`src/rtl/nvdla_sdp_core_input_mux.sv`:
```
// SDP core input mux: picks the CACC or MRDMA stream per layer and forwards it via a 2-entry skid.
// Optional build macro SDP_CMUX_PERF_EN adds the output-stall cycle counter.
module nvdla_sdp_core_input_mux #(
  parameter int DW = 256
) (
  input  logic          nvdla_core_clk,
  input  logic          nvdla_core_rstn,
  input  logic          reg2dp_op_en,
  input  logic          reg2dp_flying_mode,
  input  logic          cacc2sdp_valid,
  output logic          cacc2sdp_ready,
  input  logic [DW+1:0] cacc2sdp_pd,
  input  logic          sdp_mrdma2cmux_valid,
  output logic          sdp_mrdma2cmux_ready,
  input  logic [DW+1:0] sdp_mrdma2cmux_pd,
  output logic          sdp_cmux2dp_valid,
  input  logic          sdp_cmux2dp_ready,
  output logic [DW-1:0] sdp_cmux2dp_pd,
  output logic          cmux_done,
  output logic [31:0]   dp2reg_cmux_stall
);

  localparam logic [1:0] ST_IDLE  = 2'd0;
  localparam logic [1:0] ST_RUN   = 2'd1;
  localparam logic [1:0] ST_DRAIN = 2'd2;

  logic [1:0]    state_q, state_d;
  logic          sel_src_q, sel_src_d;
  logic [1:0]    occ_q, occ_d;
  logic          wr_ptr_q, rd_ptr_q;
  logic [DW-1:0] ent0_q, ent1_q;
  logic          rdy_q, rdy_d;
  logic          done_q, done_d;

  logic          op_load_s;
  logic          in_valid_s;
  logic [DW-1:0] in_data_s;
  logic          in_layer_end_s;
  logic          push_s;
  logic          pop_s;
  logic          out_valid_s;
  logic          unused_line_end_s;

  assign op_load_s      = reg2dp_op_en & (state_q == ST_IDLE);
  assign in_valid_s     = sel_src_q ? cacc2sdp_valid : sdp_mrdma2cmux_valid;
  assign in_data_s      = sel_src_q ? cacc2sdp_pd[DW-1:0] : sdp_mrdma2cmux_pd[DW-1:0];
  assign in_layer_end_s = sel_src_q ? cacc2sdp_pd[DW+1] : sdp_mrdma2cmux_pd[DW+1];
  // line_end is carried on the input bus but has no role in this block
  assign unused_line_end_s = cacc2sdp_pd[DW] ^ sdp_mrdma2cmux_pd[DW];

  assign out_valid_s = (occ_q != 2'd0);
  assign push_s      = in_valid_s & rdy_q;
  assign pop_s       = out_valid_s & sdp_cmux2dp_ready;

  always_comb begin
    occ_d = occ_q;
    case ({push_s, pop_s})
      2'b10:   occ_d = occ_q + 2'd1;
      2'b01:   occ_d = occ_q - 2'd1;
      default: occ_d = occ_q;
    endcase
  end

  always_comb begin
    state_d = state_q;
    done_d  = 1'b0;
    case (state_q)
      ST_IDLE: begin
        if (op_load_s) state_d = ST_RUN;
        else           state_d = ST_IDLE;
      end
      ST_RUN: begin
        if (push_s && in_layer_end_s) state_d = ST_DRAIN;
        else                          state_d = ST_RUN;
      end
      ST_DRAIN: begin
        // done lines up with the first IDLE cycle after the last pop
        if (occ_d == 2'd0) begin
          state_d = ST_IDLE;
          done_d  = 1'b1;
        end else begin
          state_d = ST_DRAIN;
        end
      end
      default: state_d = ST_IDLE;
    endcase
  end

  always_comb begin
    sel_src_d = op_load_s ? reg2dp_flying_mode : sel_src_q;
    // ready is flopped from next occupancy so the output ready never reaches the input ready
    rdy_d     = (state_d == ST_RUN) & (occ_d != 2'd2);
  end

  always_ff @(posedge nvdla_core_clk or negedge nvdla_core_rstn) begin
    if (!nvdla_core_rstn) begin
      state_q   <= ST_IDLE;
      sel_src_q <= 1'b0;
      occ_q     <= 2'd0;
      rdy_q     <= 1'b0;
      done_q    <= 1'b0;
    end else begin
      state_q   <= state_d;
      sel_src_q <= sel_src_d;
      occ_q     <= occ_d;
      rdy_q     <= rdy_d;
      done_q    <= done_d;
    end
  end

  always_ff @(posedge nvdla_core_clk or negedge nvdla_core_rstn) begin
    if (!nvdla_core_rstn) begin
      wr_ptr_q <= 1'b0;
      rd_ptr_q <= 1'b0;
      ent0_q   <= '0;
      ent1_q   <= '0;
    end else begin
      if (push_s) begin
        if (wr_ptr_q) ent1_q <= in_data_s;
        else          ent0_q <= in_data_s;
        wr_ptr_q <= ~wr_ptr_q;
      end
      if (pop_s) rd_ptr_q <= ~rd_ptr_q;
    end
  end

  assign cacc2sdp_ready       = rdy_q & sel_src_q;
  assign sdp_mrdma2cmux_ready = rdy_q & ~sel_src_q;
  assign sdp_cmux2dp_valid    = out_valid_s;
  assign sdp_cmux2dp_pd       = rd_ptr_q ? ent1_q : ent0_q;
  assign cmux_done            = done_q;

`ifdef SDP_CMUX_PERF_EN
  logic [31:0] stall_q, stall_d;

  always_comb begin
    stall_d = stall_q;
    if (op_load_s) begin
      stall_d = 32'h0;
    end else if ((state_q != ST_IDLE) && out_valid_s && !sdp_cmux2dp_ready &&
                 (stall_q != 32'hFFFF_FFFF)) begin
      stall_d = stall_q + 32'd1;
    end else begin
      stall_d = stall_q;
    end
  end

  always_ff @(posedge nvdla_core_clk or negedge nvdla_core_rstn) begin
    if (!nvdla_core_rstn) stall_q <= 32'h0;
    else                  stall_q <= stall_d;
  end

  assign dp2reg_cmux_stall = stall_q;
`else
  assign dp2reg_cmux_stall = 32'h0;
`endif

endmodule

```
`config.mk`:
```
export PLATFORM = asap7
export DESIGN_NAME = nvdla_sdp_core_input_mux
export DESIGN_NICKNAME = d
export VERILOG_FILES = /design/src/rtl/nvdla_sdp_core_input_mux.sv
export SDC_FILE = /design/constraint.sdc
export NUM_CORES = 1
export LEC_CHECK = 0
export BUFFER_PORTS_ARGS = -buffer_cell BUFx4_ASAP7_75t_R
export CORE_MARGIN = 0.75
export CORE_UTILIZATION = 35
export CORNER = BC
export CTS_BUF_LIST = BUFx4_ASAP7_75t_R
export CTS_CLUSTER_DIAMETER = 40
export DETAILED_ROUTE_END_ITERATION = 7
export HOLD_SLACK_MARGIN = 12.0
export SETUP_SLACK_MARGIN = 2.0
export SYNTH_ARGS = -nofsm -noshare
export SYNTH_HDL_FRONTEND = slang
export SYNTH_SLANG_ARGS = --single-unit
```
`constraint.sdc`:
```
# times in ps, capacitances in fF
create_clock -name nvdla_core_clk -period 190 [get_ports nvdla_core_clk]
set_input_delay 47.5 -clock nvdla_core_clk [delete_from_list [all_inputs] [get_ports nvdla_core_clk]]
set_output_delay 47.5 -clock nvdla_core_clk [all_outputs]
set_load 2 [all_outputs]
```
==> PnR_summary.wiki, run 1 <==
{| class="wikitable"
! Metric !! Value
|-
| Largest delay contributor family on the critical path || buffers and inverters
|-
| Kind of path behind the tightest hold check || input port to register
|-
| Wire length reported by the detailed router || 12300 um
|-
| Area of the mapped netlist || 427 um^2
|-
| Violated checks || negative setup slack
|-
| Total inserted antenna cells || 0
|-
| Initial Utilization || 35.1%
|-
| Proportion of register bits with asynchronous set or reset after synthesis || 100%
|-
| GR Util All Layers || 10.8%
|-
| Vias in the first global route || 33500
|-
| Die width || 36.4 um
|-
| Sw Share || 36.4%
|-
| Total clock sinks || 521
|-
| Flip-flop cell with the highest count after synthesis || DFFASRHQNx1_ASAP7_75t_R
|-
| Total iterations of the first detailed-routing run || 4
|-
| Share of post-route cells with drive strength above 1 || 58.2%
|-
| Vertical die dimension || 36.4 um
|-
| Most common cell after layout, fill and taps aside || BUFx2_ASAP7_75t_R
|-
| Synth top area share || 46.3%
|-
| Number of nets with antenna violations after routing || 0
|-
| Cells on Worst Hold Path || 5
|-
| Required time worst endpoint || 143 ps
|-
| Reported leakage power || 372 nW
|-
| Crit path time final || 299 ps
|-
| Largest clock skew in the final design || 6.97 ps
|-
| Final-report setup violation count || 774
|-
| Number of cell rows || 129
|-
| Worst Setup Slack, final || -109 ps
|-
| Worst-path maximum fanout || 19
|-
| Wirelength per Cell || 2.11 um
|-
| Cts bufs inserted || 94
|-
| Number of instances in the synthesized netlist || 3129
|-
| Portion of the post-synthesis area used by sequential elements || 46.3%
|-
| Tightest Pin Transition || 124 ps
|-
| CTS tree || done
|-
| Overall power consumption || 33.4 mW
|-
| Yosys top cell by area || DFFASRHQNx1_ASAP7_75t_R
|-
| Max-cap violations || 0
|-
| Largest stage delay, worst path || 49 ps
|-
| Final Hold Violating Endpoints || 0
|-
| Register bit count reported by yosys || 521
|-
| Sum Neg Setup Slack || -46855 ps
|-
| Detail-routed via count per cell || 6.33
|-
| Floorplan core area || 0.00122 mm^2
|-
| Main area contributors after synthesis || DFFASRHQNx1_ASAP7_75t_R 46%, OA21x2_ASAP7_75t_R 18%, NAND2x1_ASAP7_75t_R 16%
|-
| Area of the multi-input gates || 199 um^2
|-
| Maximum level of the CTS H-tree || 3
|-
| Cell type with the highest occurrence count on the critical path || BUFx6f_ASAP7_75t_R
|-
| Net count of the finished layout || 5933
|-
| Reg power frac || 28.3%
|-
| Mean instance size in the synthesized netlist || 0.136 um^2
|-
| Number of pins with negative max-slew slack in the final report || 0
|-
| RSZ-0062 raised after global routing || yes
|-
| Detailed-route via count || 36700
|-
| DRC violations left || 0
|-
| Arrival @ worst endpoint || 251 ps
|-
| DRC marker count from the first detailed-route iteration || 635
|-
| Cell at the root of the clock tree || BUFx4_ASAP7_75t_R
|-
| Crit path kind || register to output pin
|-
| Clock latency reported for the late side of the worst-skew pair || 84 ps
|-
| Internal Pwr Total || 21.3 mW
|-
| Count of cells along the worst register-to-register path || 7
|-
| Layout fillers || 6116
|-
| Crit path max-delay cell type || DFFASRHQNx1_ASAP7_75t_R
|-
| Area Growth Syn to Fin || 49.0%
|-
| Outcome || complete, but fails checks
|-
| Area of the die || 0.00133 mm^2
|-
| Headroom to the max-slew limit || 61.2%
|-
| Total of buffers placed on input and output ports || 780
|-
| Buffers & Inverters on Critical Path || 4
|-
| Reg area || 198 um^2
|-
| First-pass GRT wire length || 18100 um
|-
| Leading cell types in the layout, fill and taps excluded || 890 x BUFx2_ASAP7_75t_R, 860 x BUFx4_ASAP7_75t_R, 771 x OA21x2_ASAP7_75t_R, 684 x NAND2x1_ASAP7_75t_R
|-
| Flop-to-flop setup slack || -56 ps
|-
| Cell variety after synth || 24
|-
| Power per Cell Area || 52600 mW/mm^2
|-
| Fraction of power consumed by combinational cells || 61.4%
|-
| Startpoint class of the critical path || register
|-
| Relative contribution of the clock network to total power || 10.3%
|-
| Crit path cell chain || BUFx6f -> BUFx6f -> BUFx6f -> NAND2x1 -> OA21x2 -> BUFx4
|-
| Kind of end point of the critical path || output pin
|-
| Half-perimeter wire length after placement || 8560 um
|-
| Number of top-level pins || 815
|-
| Endpoint of the worst register-to-register path || ent0_q[117]
|-
| End point of the most critical hold path || ent0_q[232]
|-
| Hold path startpoint || sdp_mrdma2cmux_pd[232]
|-
| Maximum number of pins on one net before global-route repair || 60
|-
| Maximum clock insertion buffer count || 3
|-
| F_max || 3350 MHz
|-
| Synth Warn # || 1
|-
| Worst VDD drop || 12.3 mV
|-
| Global route overflow || 0
|-
| Clock-pin slew on the worst setup and hold paths || 13 ps
|-
| Tcrit/Tclk final || 157%
|-
| Launching element of the worst setup path || rd_ptr_q
|-
| Launch point of the worst reg-to-reg path || sel_src_q
|-
| Final RePlAce weighted congestion || 0.585
|-
| Switch Pwr || 12.2 mW
|}
==> routing by layer <==
layer  GRT usage [%]  vias to the layer above  wire length, um
M7                 0                        -                0
M6                 0                        0                0
M5              3.25                        2              669
M4              3.73                      662             1350
M3              21.4                     2150             5820
M2              24.6                    19900             4410
M1                 -                    14000                -
==> tightest hold or removal path: cells and delay by family <==
kind | cells | cell delay [ps]
AO/OA/AOI/OAI | 2 | 30
buffers and inverters | 2 | 27
AND/OR/NAND/NOR | 1 | 13
==> power groups by stage <==
stage	clock (mW)	combinational (mW)	sequential, mW
2_1_floorplan	0	13.9	9.29
3_3_place_gp	0	18.9	9.47
3_5_place_dp	0	19.0	9.46
4_1_cts	3.51	20.1	9.41
5_1_grt	3.67	21.4	9.59
6_report	3.45	20.5	9.47
==> per-stage QoR <==
stage / std cells / utilization, % / area, um^2 / setup WS [ps] / hold slack, ps
after CTS: 5753 / 51.6 / 627 / -115 / 12.0
after global placement: 4730 / 44.6 / 542 / -54.0 / 47.5
after detailed placement: 4730 / 44.6 / 542 / -54.9 / 47.7
after global routing: 5801 / 52.3 / 636 / -127 / 11.7
final: 5801 / 52.3 / 636 / -109 / 21.9
after floorplan: 3680 / - / 454 / -3.81 / 30.6
==> state kept, by name (all words and copies together), names as in the netlist <==
register,cells
wr_ptr_q,1
cmux_done,1
rdy_q,1
occ_q,2
ent1_q,256
sel_src_q,1
rd_ptr_q,1
ent0_q,256
state_q,2
==> cells by family after synthesis <==
kind of cell	Yosys count	synth area share [%]
other cells	2	0.0205
simple gates	1044	21.4
buf+inv	526	8.35
flops	521	46.3
xor+xnor	3	0.113
compound gates	1033	23.9
==> how the worst max path moves through the flow <==
| stage | endpoint | slack (ps) | depth (start not counted) |
|---|---|---|---|
| final | sdp_cmux2dp_pd[21] | -109 | 6 |
| after global routing | sdp_cmux2dp_pd[76] | -127 | 6 |
| after CTS | sdp_cmux2dp_pd[76] | -115 | 6 |
| after detailed placement | ent0_q[119] | -55 | 8 |
| after global placement | ent0_q[117] | -54 | 8 |
| after floorplan | ent1_q[221] | -4 | 8 |
==> area by class of cell <==
type | count | area share [%]
tie cells | 553 | 3.80
inverters | 264 | 1.82
repair buffers | 1896 | 28.0
flip-flops and latches | 521 | 31.1
clock inverters | 14 | 0.154
multi-input cells | 2080 | 31.3
well taps | 323 | 1.48
clock buffers | 150 | 2.41
==> cell usage after synthesis (2+ instances only) <==
cell,instances
AO21x1_ASAP7_75t_R,257
DFFASRHQNx1_ASAP7_75t_R,521
OAI22x1_ASAP7_75t_R,2
INVx1_ASAP7_75t_R,264
BUFx3_ASAP7_75t_R,39
AND3x1_ASAP7_75t_R,2
OR3x1_ASAP7_75t_R,3
AND2x2_ASAP7_75t_R,258
NOR2x1_ASAP7_75t_R,4
BUFx6f_ASAP7_75t_R,50
NAND2x1_ASAP7_75t_R,774
OA21x2_ASAP7_75t_R,771
XNOR2x2_ASAP7_75t_R,3
BUFx2_ASAP7_75t_R,168
BUFx12f_ASAP7_75t_R,4
==> what timing repair did <==
action	in CTS	in global routing
hold buffers	848	42
gates resized for setup	134	140
setup endpoints to repair	774	774
setup buffers	2	2
pin swaps	24	36
endpoints found under the hold margin	1040	50
cloned	9	5
Note: power is estimated with default switching activity, not from simulation.
==> run 2, diff against run 1 <==
--- a/config.mk
+++ b/config.mk
@@ -13,7 +13,7 @@
 export CTS_CLUSTER_DIAMETER = 40
 export DETAILED_ROUTE_END_ITERATION = 7
 export HOLD_SLACK_MARGIN = 12.0
-export SETUP_SLACK_MARGIN = 2.0
+export SETUP_SLACK_MARGIN = 40.0
 export SYNTH_ARGS = -nofsm -noshare
 export SYNTH_HDL_FRONTEND = slang
 export SYNTH_SLANG_ARGS = --single-unit
==> run 2 against run 1 <==
  * The flow still finishes with violations (negative setup slack)
  * Register-to-register slack worse by 21 ps
  * Sequential cell count is the same
  * Via count is 0.61% higher
==> PnR_summary.wiki, run 2 (synthesized netlist as in run 1, its figures left out) <==
{| class="wikitable"
! Metric !! Value
|-
| CTS tree || done
|-
| Tcrit/Tclk final || 158% (+0.74 points)
|-
| Instance area at placement || 541 um^2 (-0.17%)
|-
| Vias in the first global route || 34200 (+2.1%)
|-
| Initial Utilization || 35.1% (unchanged)
|-
| Number of top-level pins || 815 (unchanged)
|-
| Die width || 36.4 um (unchanged)
|-
| Arrival @ worst endpoint || 253 ps (about the same)
|-
| Number of pins with negative max-slew slack in the final report || 0 (unchanged)
|-
| Crit path kind || register to output pin
|-
| Crit path max-delay cell type || DFFASRHQNx1_ASAP7_75t_R
|-
| RSZ-0062 raised after global routing || yes
|-
| Total iterations of the first detailed-routing run || 4 (unchanged)
|-
| Leading cell types in the layout, fill and taps excluded || 814 x BUFx2_ASAP7_75t_R, 771 x OA21x2_ASAP7_75t_R, 710 x BUFx4_ASAP7_75t_R, 539 x NAND2x1_ASAP7_75t_R
|-
| Largest clock skew in the final design || 5.66 ps (-1.32 ps)
|-
| Wirelength per Cell || 2.19 um (+3.9%)
|-
| Cell type with the highest occurrence count on the critical path || BUFx12f_ASAP7_75t_R
|-
| F_max || 3330 MHz (-0.47%)
|-
| Most heavily used metal layer in global routing || M2
|-
| Maximum level of the CTS H-tree || 3 (unchanged)
|-
| GR Util All Layers || 11.1% (+0.29 points)
|-
| Layout fillers || 6033 (-1.4%)
|-
| End point of the most critical hold path || state_q[1]
|-
| M2 Track Usage GR || 24.6% (+0.070 points)
|-
| Area Growth Syn to Fin || 54.2%
|-
| First-pass GRT wire length || 18600 um (+2.5%)
|-
| Total clock sinks || 521 (unchanged)
|-
| Maximum clock insertion buffer count || 3 (unchanged)
|-
| Crit path time final || 300 ps (+1.40 ps)
|-
| Violated checks || negative setup slack
|-
| Cts bufs inserted || 93 (-1.1%)
|-
| DRC marker count from the first detailed-route iteration || 636 (+0.16%)
|-
| Share of post-route cells with drive strength above 1 || 60.7% (+2.5 points)
|-
| Buffers & Inverters on Critical Path || 4 (unchanged)
|-
| Flop-to-flop setup slack || -77 ps (-21 ps)
|-
| Endpoint of the worst register-to-register path || ent0_q[76]
|-
| Detailed-route via count || 37000 (+0.61%)
|-
| M4 Resource Use GR || 3.75% (+0.017 points)
|-
| Half-perimeter wire length after placement || 8450 um (-1.3%)
|-
| Count of cells along the worst register-to-register path || 7 (unchanged)
|-
| Crit path cell chain || BUFx6f -> BUFx12f -> BUFx12f -> NAND2x1 -> OA21x2 -> BUFx4
|-
| Reported leakage power || 402 nW (+8.1%)
|-
| Total inserted antenna cells || 0 (unchanged)
|-
| Kind of end point of the critical path || output pin
|-
| Maximum number of pins on one net before global-route repair || 72 (+20%)
|-
| Hold path startpoint || sdp_mrdma2cmux_pd[257]
|-
| Area of the die || 0.00133 mm^2 (unchanged)
|-
| Final instance area || 658 um^2 (+3.5%)
|-
| Global route overflow || 0 (unchanged)
|-
| Launch point of the worst reg-to-reg path || sel_src_q
|-
| Largest delay contributor family on the critical path || buffers and inverters
|-
| Final Hold Violating Endpoints || 0 (unchanged)
|-
| Largest registers in the final layout || ent0_q: 256 flops, ent1_q: 256 flops
|-
| Total of buffers placed on input and output ports || 780 (unchanged)
|-
| Cells on Worst Hold Path || 6 (+1)
|-
| Detail-routed via count per cell || 6.40 (+1.1%)
|-
| Cell at the root of the clock tree || BUFx4_ASAP7_75t_R
|-
| Headroom to the max-slew limit || 42.4% (-19 points)
|-
| Largest stage delay, worst path || 46 ps (-3 ps)
|-
| Final RePlAce weighted congestion || 0.585 (-0.12%)
|-
| Clock-pin slew on the worst setup and hold paths || 13 ps (about the same)
|-
| Max-cap violations || 0 (unchanged)
|-
| Power per Cell Area || 54800 mW/mm^2 (+4.1%)
|-
| Worst VDD drop || 13.5 mV (+9.6%)
|-
| DRC violations left || 0 (unchanged)
|-
| Number of nets with antenna violations after routing || 0 (unchanged)
|-
| Required time worst endpoint || 143 ps (about the same)
|-
| Kind of path behind the tightest hold check || input port to register
|-
| Final-report setup violation count || 774 (unchanged)
|-
| Wire length reported by the detailed router || 12700 um (+3.3%)
|-
| M3 usage || 22.3% (+0.93 points)
|-
| Overall power consumption || 36.1 mW (+7.8%)
|-
| Outcome || complete, but fails checks
|-
| Worst Setup Slack, final || -110 ps (-1.40 ps)
|-
| Vertical die dimension || 36.4 um (unchanged)
|-
| Tightest Pin Transition || 184 ps (+60.2 ps)
|-
| Clock latency reported for the late side of the worst-skew pair || 82 ps (about the same)
|-
| Most common cell after layout, fill and taps aside || BUFx2_ASAP7_75t_R
|-
| Number of cell rows || 129 (unchanged)
|-
| Net count of the finished layout || 5911 (-0.37%)
|-
| Worst-path maximum fanout || 15 (-4)
|-
| Startpoint class of the critical path || register
|-
| Floorplan core area || 0.00122 mm^2 (unchanged)
|}
[run 2: metal layers]
metal	share of wire, %	routed length (um)	vias to the layer above
M1	-	-	13900
M2	35	4460	20100
M3	48	6110	2211
M4	11	1390	660
M5	5.2	663	4
M6	0.10	13	4
M7	0.14	18	-
[run 2: stage by stage]
step / hold slack (ps) / std cells / TNS, ps / utilization [%] / worst slack [ps]
after floorplan: 30.6 / 3680 / -1609 / - / -3.81
after global placement: 47.8 / 4710 / -25223 / 44.6 / -45.7
after detailed placement: 47.5 / 4710 / -25342 / 44.6 / -47.1
after CTS: 12.0 / 5716 / -47434 / 52.4 / -115
after global routing: 12.0 / 5771 / -60588 / 54.2 / -126
final: 21.1 / 5771 / -53580 / 54.2 / -110
[run 2: worst reg2reg max path: cells and delay by family (launching register included)]
kind | cells | stage delay, ps
AO/OA/AOI/OAI | 2 | 44
buffers and inverters | 4 | 74
flip-flops | 1 | 46
AND/OR/NAND/NOR | 1 | 97
[run 2: cell type report]
class,count,area [um^2],share of cell area (%)
multi-input cells,2081,208,31.6
flip-flops and latches,521,198,30.0
repair buffers,1874,193,29.3
tie cells,553,24.2,3.67
clock buffers,139,14.2,2.15
inverters,264,11.6,1.76
well taps,323,9.42,1.43
clock inverters,16,1.04,0.157
[run 2: repair_timing]
item	in CTS	in global routing
gates cloned	25	26
resized for setup	434	401
hold endpoints to repair	926	1
setup buffers	13	28
setup endpoints to repair	778	780
pin swaps	80	113
hold buffers	813	1
[run 2: how the worst max path moves through the flow]
stage,startpoint,to,slack [ps],cells past startpoint
6_report,rd_ptr_q,sdp_cmux2dp_pd[54],-110,6
5_1_grt,rd_ptr_q,sdp_cmux2dp_pd[87],-126,7
4_1_cts,rd_ptr_q,sdp_cmux2dp_pd[89],-115,6
3_5_place_dp,cacc2sdp_valid,ent1_q[147],-47,8
3_3_place_gp,cacc2sdp_valid,ent1_q[147],-46,8
2_1_floorplan,sel_src_q,ent1_q[221],-4,8
[run 2: where the power goes]
part           total (mW)  internal, mW  switching [mW]  leakage [nW]
clock network        3.31          1.75            1.56          11.2
registers            9.70          7.60            2.10          63.5
logic                23.0          13.5            9.55           327
total                36.1          22.8            13.2           402
==> run 3, diff against run 2 <==
--- a/config.mk
+++ b/config.mk
@@ -13,6 +13,8 @@
 export CTS_CLUSTER_DIAMETER = 40
 export DETAILED_ROUTE_END_ITERATION = 7
 export HOLD_SLACK_MARGIN = 12.0
+export RECOVER_POWER = 25
+export REMOVE_ABC_BUFFERS = 1
 export SETUP_SLACK_MARGIN = 40.0
 export SYNTH_ARGS = -nofsm -noshare
 export SYNTH_HDL_FRONTEND = slang
==> run 3 against run 2 <==
  * The flow still finishes with violations (negative setup slack)
  * Global-route usage fell by 0.58 points
  * Critical path depth unchanged
  * Cell count is 1.2% lower
  * Setup slack lost 16 ps
==> PnR_summary.wiki, run 3 (synthesized netlist as in run 1, its figures left out) <==
{| class="wikitable"
! Metric !! Value
|-
| Wire length reported by the detailed router || 11800 um (-6.5%)
|-
| Worst-path maximum fanout || 28 (+13)
|-
| Number of pins with negative max-slew slack in the final report || 0 (unchanged)
|-
| Worst Setup Slack, final || -126 ps (-16.0 ps)
|-
| Final RePlAce weighted congestion || 0.578 (-1.1%)
|-
| Share of post-route cells with drive strength above 1 || 56.0% (-4.6 points)
|-
| Flop-to-flop setup slack || -68 ps (+8 ps)
|-
| DRC marker count from the first detailed-route iteration || 623 (-2.0%)
|-
| Buffers & Inverters on Critical Path || 4 (unchanged)
|-
| Required time worst endpoint || 143 ps (about the same)
|-
| Total iterations of the first detailed-routing run || 4 (unchanged)
|-
| Largest registers in the final layout || ent0_q: 256 flops, ent1_q: 256 flops
|-
| Total length of routed M4 wires || 1530 um (+10%)
|-
| Half-perimeter wire length after placement || 8040 um (-4.9%)
|-
| Clock latency reported for the late side of the worst-skew pair || 83 ps (about the same)
|-
| Initial Utilization || 35.1% (unchanged)
|-
| F_max || 3160 MHz (-5.1%)
|-
| Area of the die || 0.00133 mm^2 (unchanged)
|-
| Detailed-route via count || 36400 (-1.6%)
|-
| Instance area at placement || 535 um^2 (-1.2%)
|-
| Arrival @ worst endpoint || 269 ps (+16 ps)
|-
| Cts bufs inserted || 93 (unchanged)
|-
| Number of cell rows || 129 (unchanged)
|-
| Final Hold Violating Endpoints || 0 (unchanged)
|-
| Total inserted antenna cells || 0 (unchanged)
|-
| Final instance area || 618 um^2 (-6.2%)
|-
| Headroom to the max-slew limit || 1.79% (-41 points)
|-
| Total of buffers placed on input and output ports || 780 (unchanged)
|-
| Reported leakage power || 352 nW (-12%)
|-
| Crit path max-delay cell type || DFFASRHQNx1_ASAP7_75t_R
|-
| Kind of path behind the tightest hold check || input port to register
|-
| Vias in the first global route || 33300 (-2.6%)
|-
| Leading cell types in the layout, fill and taps excluded || 912 x BUFx4_ASAP7_75t_R, 858 x BUFx2_ASAP7_75t_R, 771 x OA21x2_ASAP7_75t_R, 760 x NAND2x1_ASAP7_75t_R
|-
| Wire length on M2 || 4480 um (+0.49%)
|-
| Kind of end point of the critical path || output pin
|-
| Detail-routed via count per cell || 6.38 (-0.41%)
|-
| Tightest Pin Transition || 314 ps (+130 ps)
|-
| Number of nets with antenna violations after routing || 0 (unchanged)
|-
| DRC violations left || 0 (unchanged)
|-
| Die width || 36.4 um (unchanged)
|-
| Launching element of the worst setup path || rd_ptr_q
|-
| RSZ-0062 raised after global routing || yes
|-
| First-pass GRT wire length || 17800 um (-4.2%)
|-
| Outcome || complete, but fails checks
|-
| Clock-pin slew on the worst setup and hold paths || 14 ps (about the same)
|-
| Max-cap violations || 0 (unchanged)
|-
| Detail Route M3 WL || 5350 um (-12%)
|-
| Final Util || 50.9% (-3.3 points)
|-
| Crit path time final || 316 ps (+16.0 ps)
|-
| Launch point of the worst reg-to-reg path || sel_src_q
|-
| Cell at the root of the clock tree || BUFx4_ASAP7_75t_R
|-
| Vertical die dimension || 36.4 um (unchanged)
|-
| Final-report setup violation count || 776 (+0.26%)
|-
| CTS tree || done
|-
| Crit path kind || register to output pin
|-
| Largest clock skew in the final design || 6.39 ps (+0.734 ps)
|-
| Worst Setup EP || sdp_cmux2dp_pd[89]
|-
| Maximum number of pins on one net before global-route repair || 81 (+13%)
|-
| Number of top-level pins || 815 (unchanged)
|-
| Maximum level of the CTS H-tree || 3 (unchanged)
|-
| Largest stage delay, worst path || 39 ps (-7 ps)
|-
| Largest delay contributor family on the critical path || buffers and inverters
|-
| Crit path cell chain || BUFx3 -> BUFx6f -> BUFx10 -> NAND2x1 -> OA21x2 -> BUFx4
|-
| Count of cells along the worst register-to-register path || 9 (+2)
|-
| Worst VDD drop || 11.7 mV (-13%)
|-
| Area Growth Syn to Fin || 44.7%
|-
| Most common cell after layout, fill and taps aside || BUFx4_ASAP7_75t_R
|-
| Power per Cell Area || 51900 mW/mm^2 (-5.3%)
|-
| Tcrit/Tclk final || 166% (+8.4 points)
|-
| Maximum clock insertion buffer count || 3 (unchanged)
|-
| Startpoint class of the critical path || register
|-
| Net count of the finished layout || 5842 (-1.2%)
|-
| Floorplan core area || 0.00122 mm^2 (unchanged)
|-
| GR Util All Layers || 10.5% (-0.58 points)
|-
| Endpoint of the worst register-to-register path || ent1_q[200]
|-
| Violated checks || negative setup slack
|-
| Logic depth of the worst setup path including buffers || 6 (unchanged)
|-
| Wirelength per Cell || 2.08 um (-5.4%)
|-
| Global route overflow || 0 (unchanged)
|-
| Total clock sinks || 521 (unchanged)
|}
-- run 3: layer usage --
layer	track usage, %	vias up
M7	0	-
M6	0	2
M5	2.59	4
M4	4.36	564
M3	19.8	2294
M2	24.9	19700
M1	-	13800
-- run 3: how the worst min path moves through the flow --
stage	from	endpoint	slack (ps)	depth (start not counted)
after global routing	sdp_mrdma2cmux_valid	state_q[1]	0.4	5
after global placement	ent1_q[19]	ent1_q[19]	48	2
after CTS	sdp_mrdma2cmux_valid	state_q[1]	-0.7	5
after floorplan	nvdla_core_rstn	cmux_done	31	0
after detailed placement	ent1_q[49]	ent1_q[49]	48	2
final	sdp_mrdma2cmux_valid	state_q[1]	11	5
-- run 3: layout make-up --
class | instances | area (um^2)
Clock buffer | 143 | 14.6
Clock inverter | 13 | 0.860
Fill cell | 6077 | 597
Inverter | 264 | 11.6
Multi-Input combinational cell | 2080 | 195
Sequential cell | 521 | 198
Tap cell | 323 | 9.42
Tie cell | 553 | 24.2
Timing Repair Buffer | 1806 | 165
-- run 3: worst register-to-register path, stage by stage (launching register included) --
cell and delay (ps):
DFFASRHQNx1_ASAP7_75t_R 44, BUFx3_ASAP7_75t_R 18, BUFx3_ASAP7_75t_R 15, NAND2x1_ASAP7_75t_R 9
OA21x2_ASAP7_75t_R 17, OR3x4_ASAP7_75t_R 37, BUFx6f_ASAP7_75t_R 16, BUFx6f_ASAP7_75t_R 46
NAND2x1_ASAP7_75t_R 23, OA21x2_ASAP7_75t_R 17
-- run 3: through the flow --
stage / setup TNS (ps) / cells / power, mW / hold WS (ps) / setup WS, ps
global route: -63438 / 5703 / 33.3 / 0.404 / -140
global placement: -23555 / 4670 / 27.8 / 47.6 / -46.0
CTS: -55392 / 5678 / 32.0 / -0.682 / -119
detailed placement: -23636 / 4670 / 27.8 / 47.6 / -45.9
finish: -55311 / 5703 / 32.1 / 10.5 / -126
floorplan: -1164300 / 3418 / 13.4 / 30.6 / -1683
-- run 3: power breakdown --
part           switching [mW]  internal, mW  leakage, nW
Sequential               1.74          7.60         63.5
Combinational            8.36          11.0          277
Clock                    1.54          1.79         11.4
-- run 3: repair_timing --
item / in CTS / in global routing
resized for setup: 63 / 29
hold endpoints to repair: 1012 / 23
cloned: 7 / 8
setup endpoints to repair: 779 / 779
hold buffers: 835 / 17
setup buffers: 10 / 0
pin swaps: 2 / 7
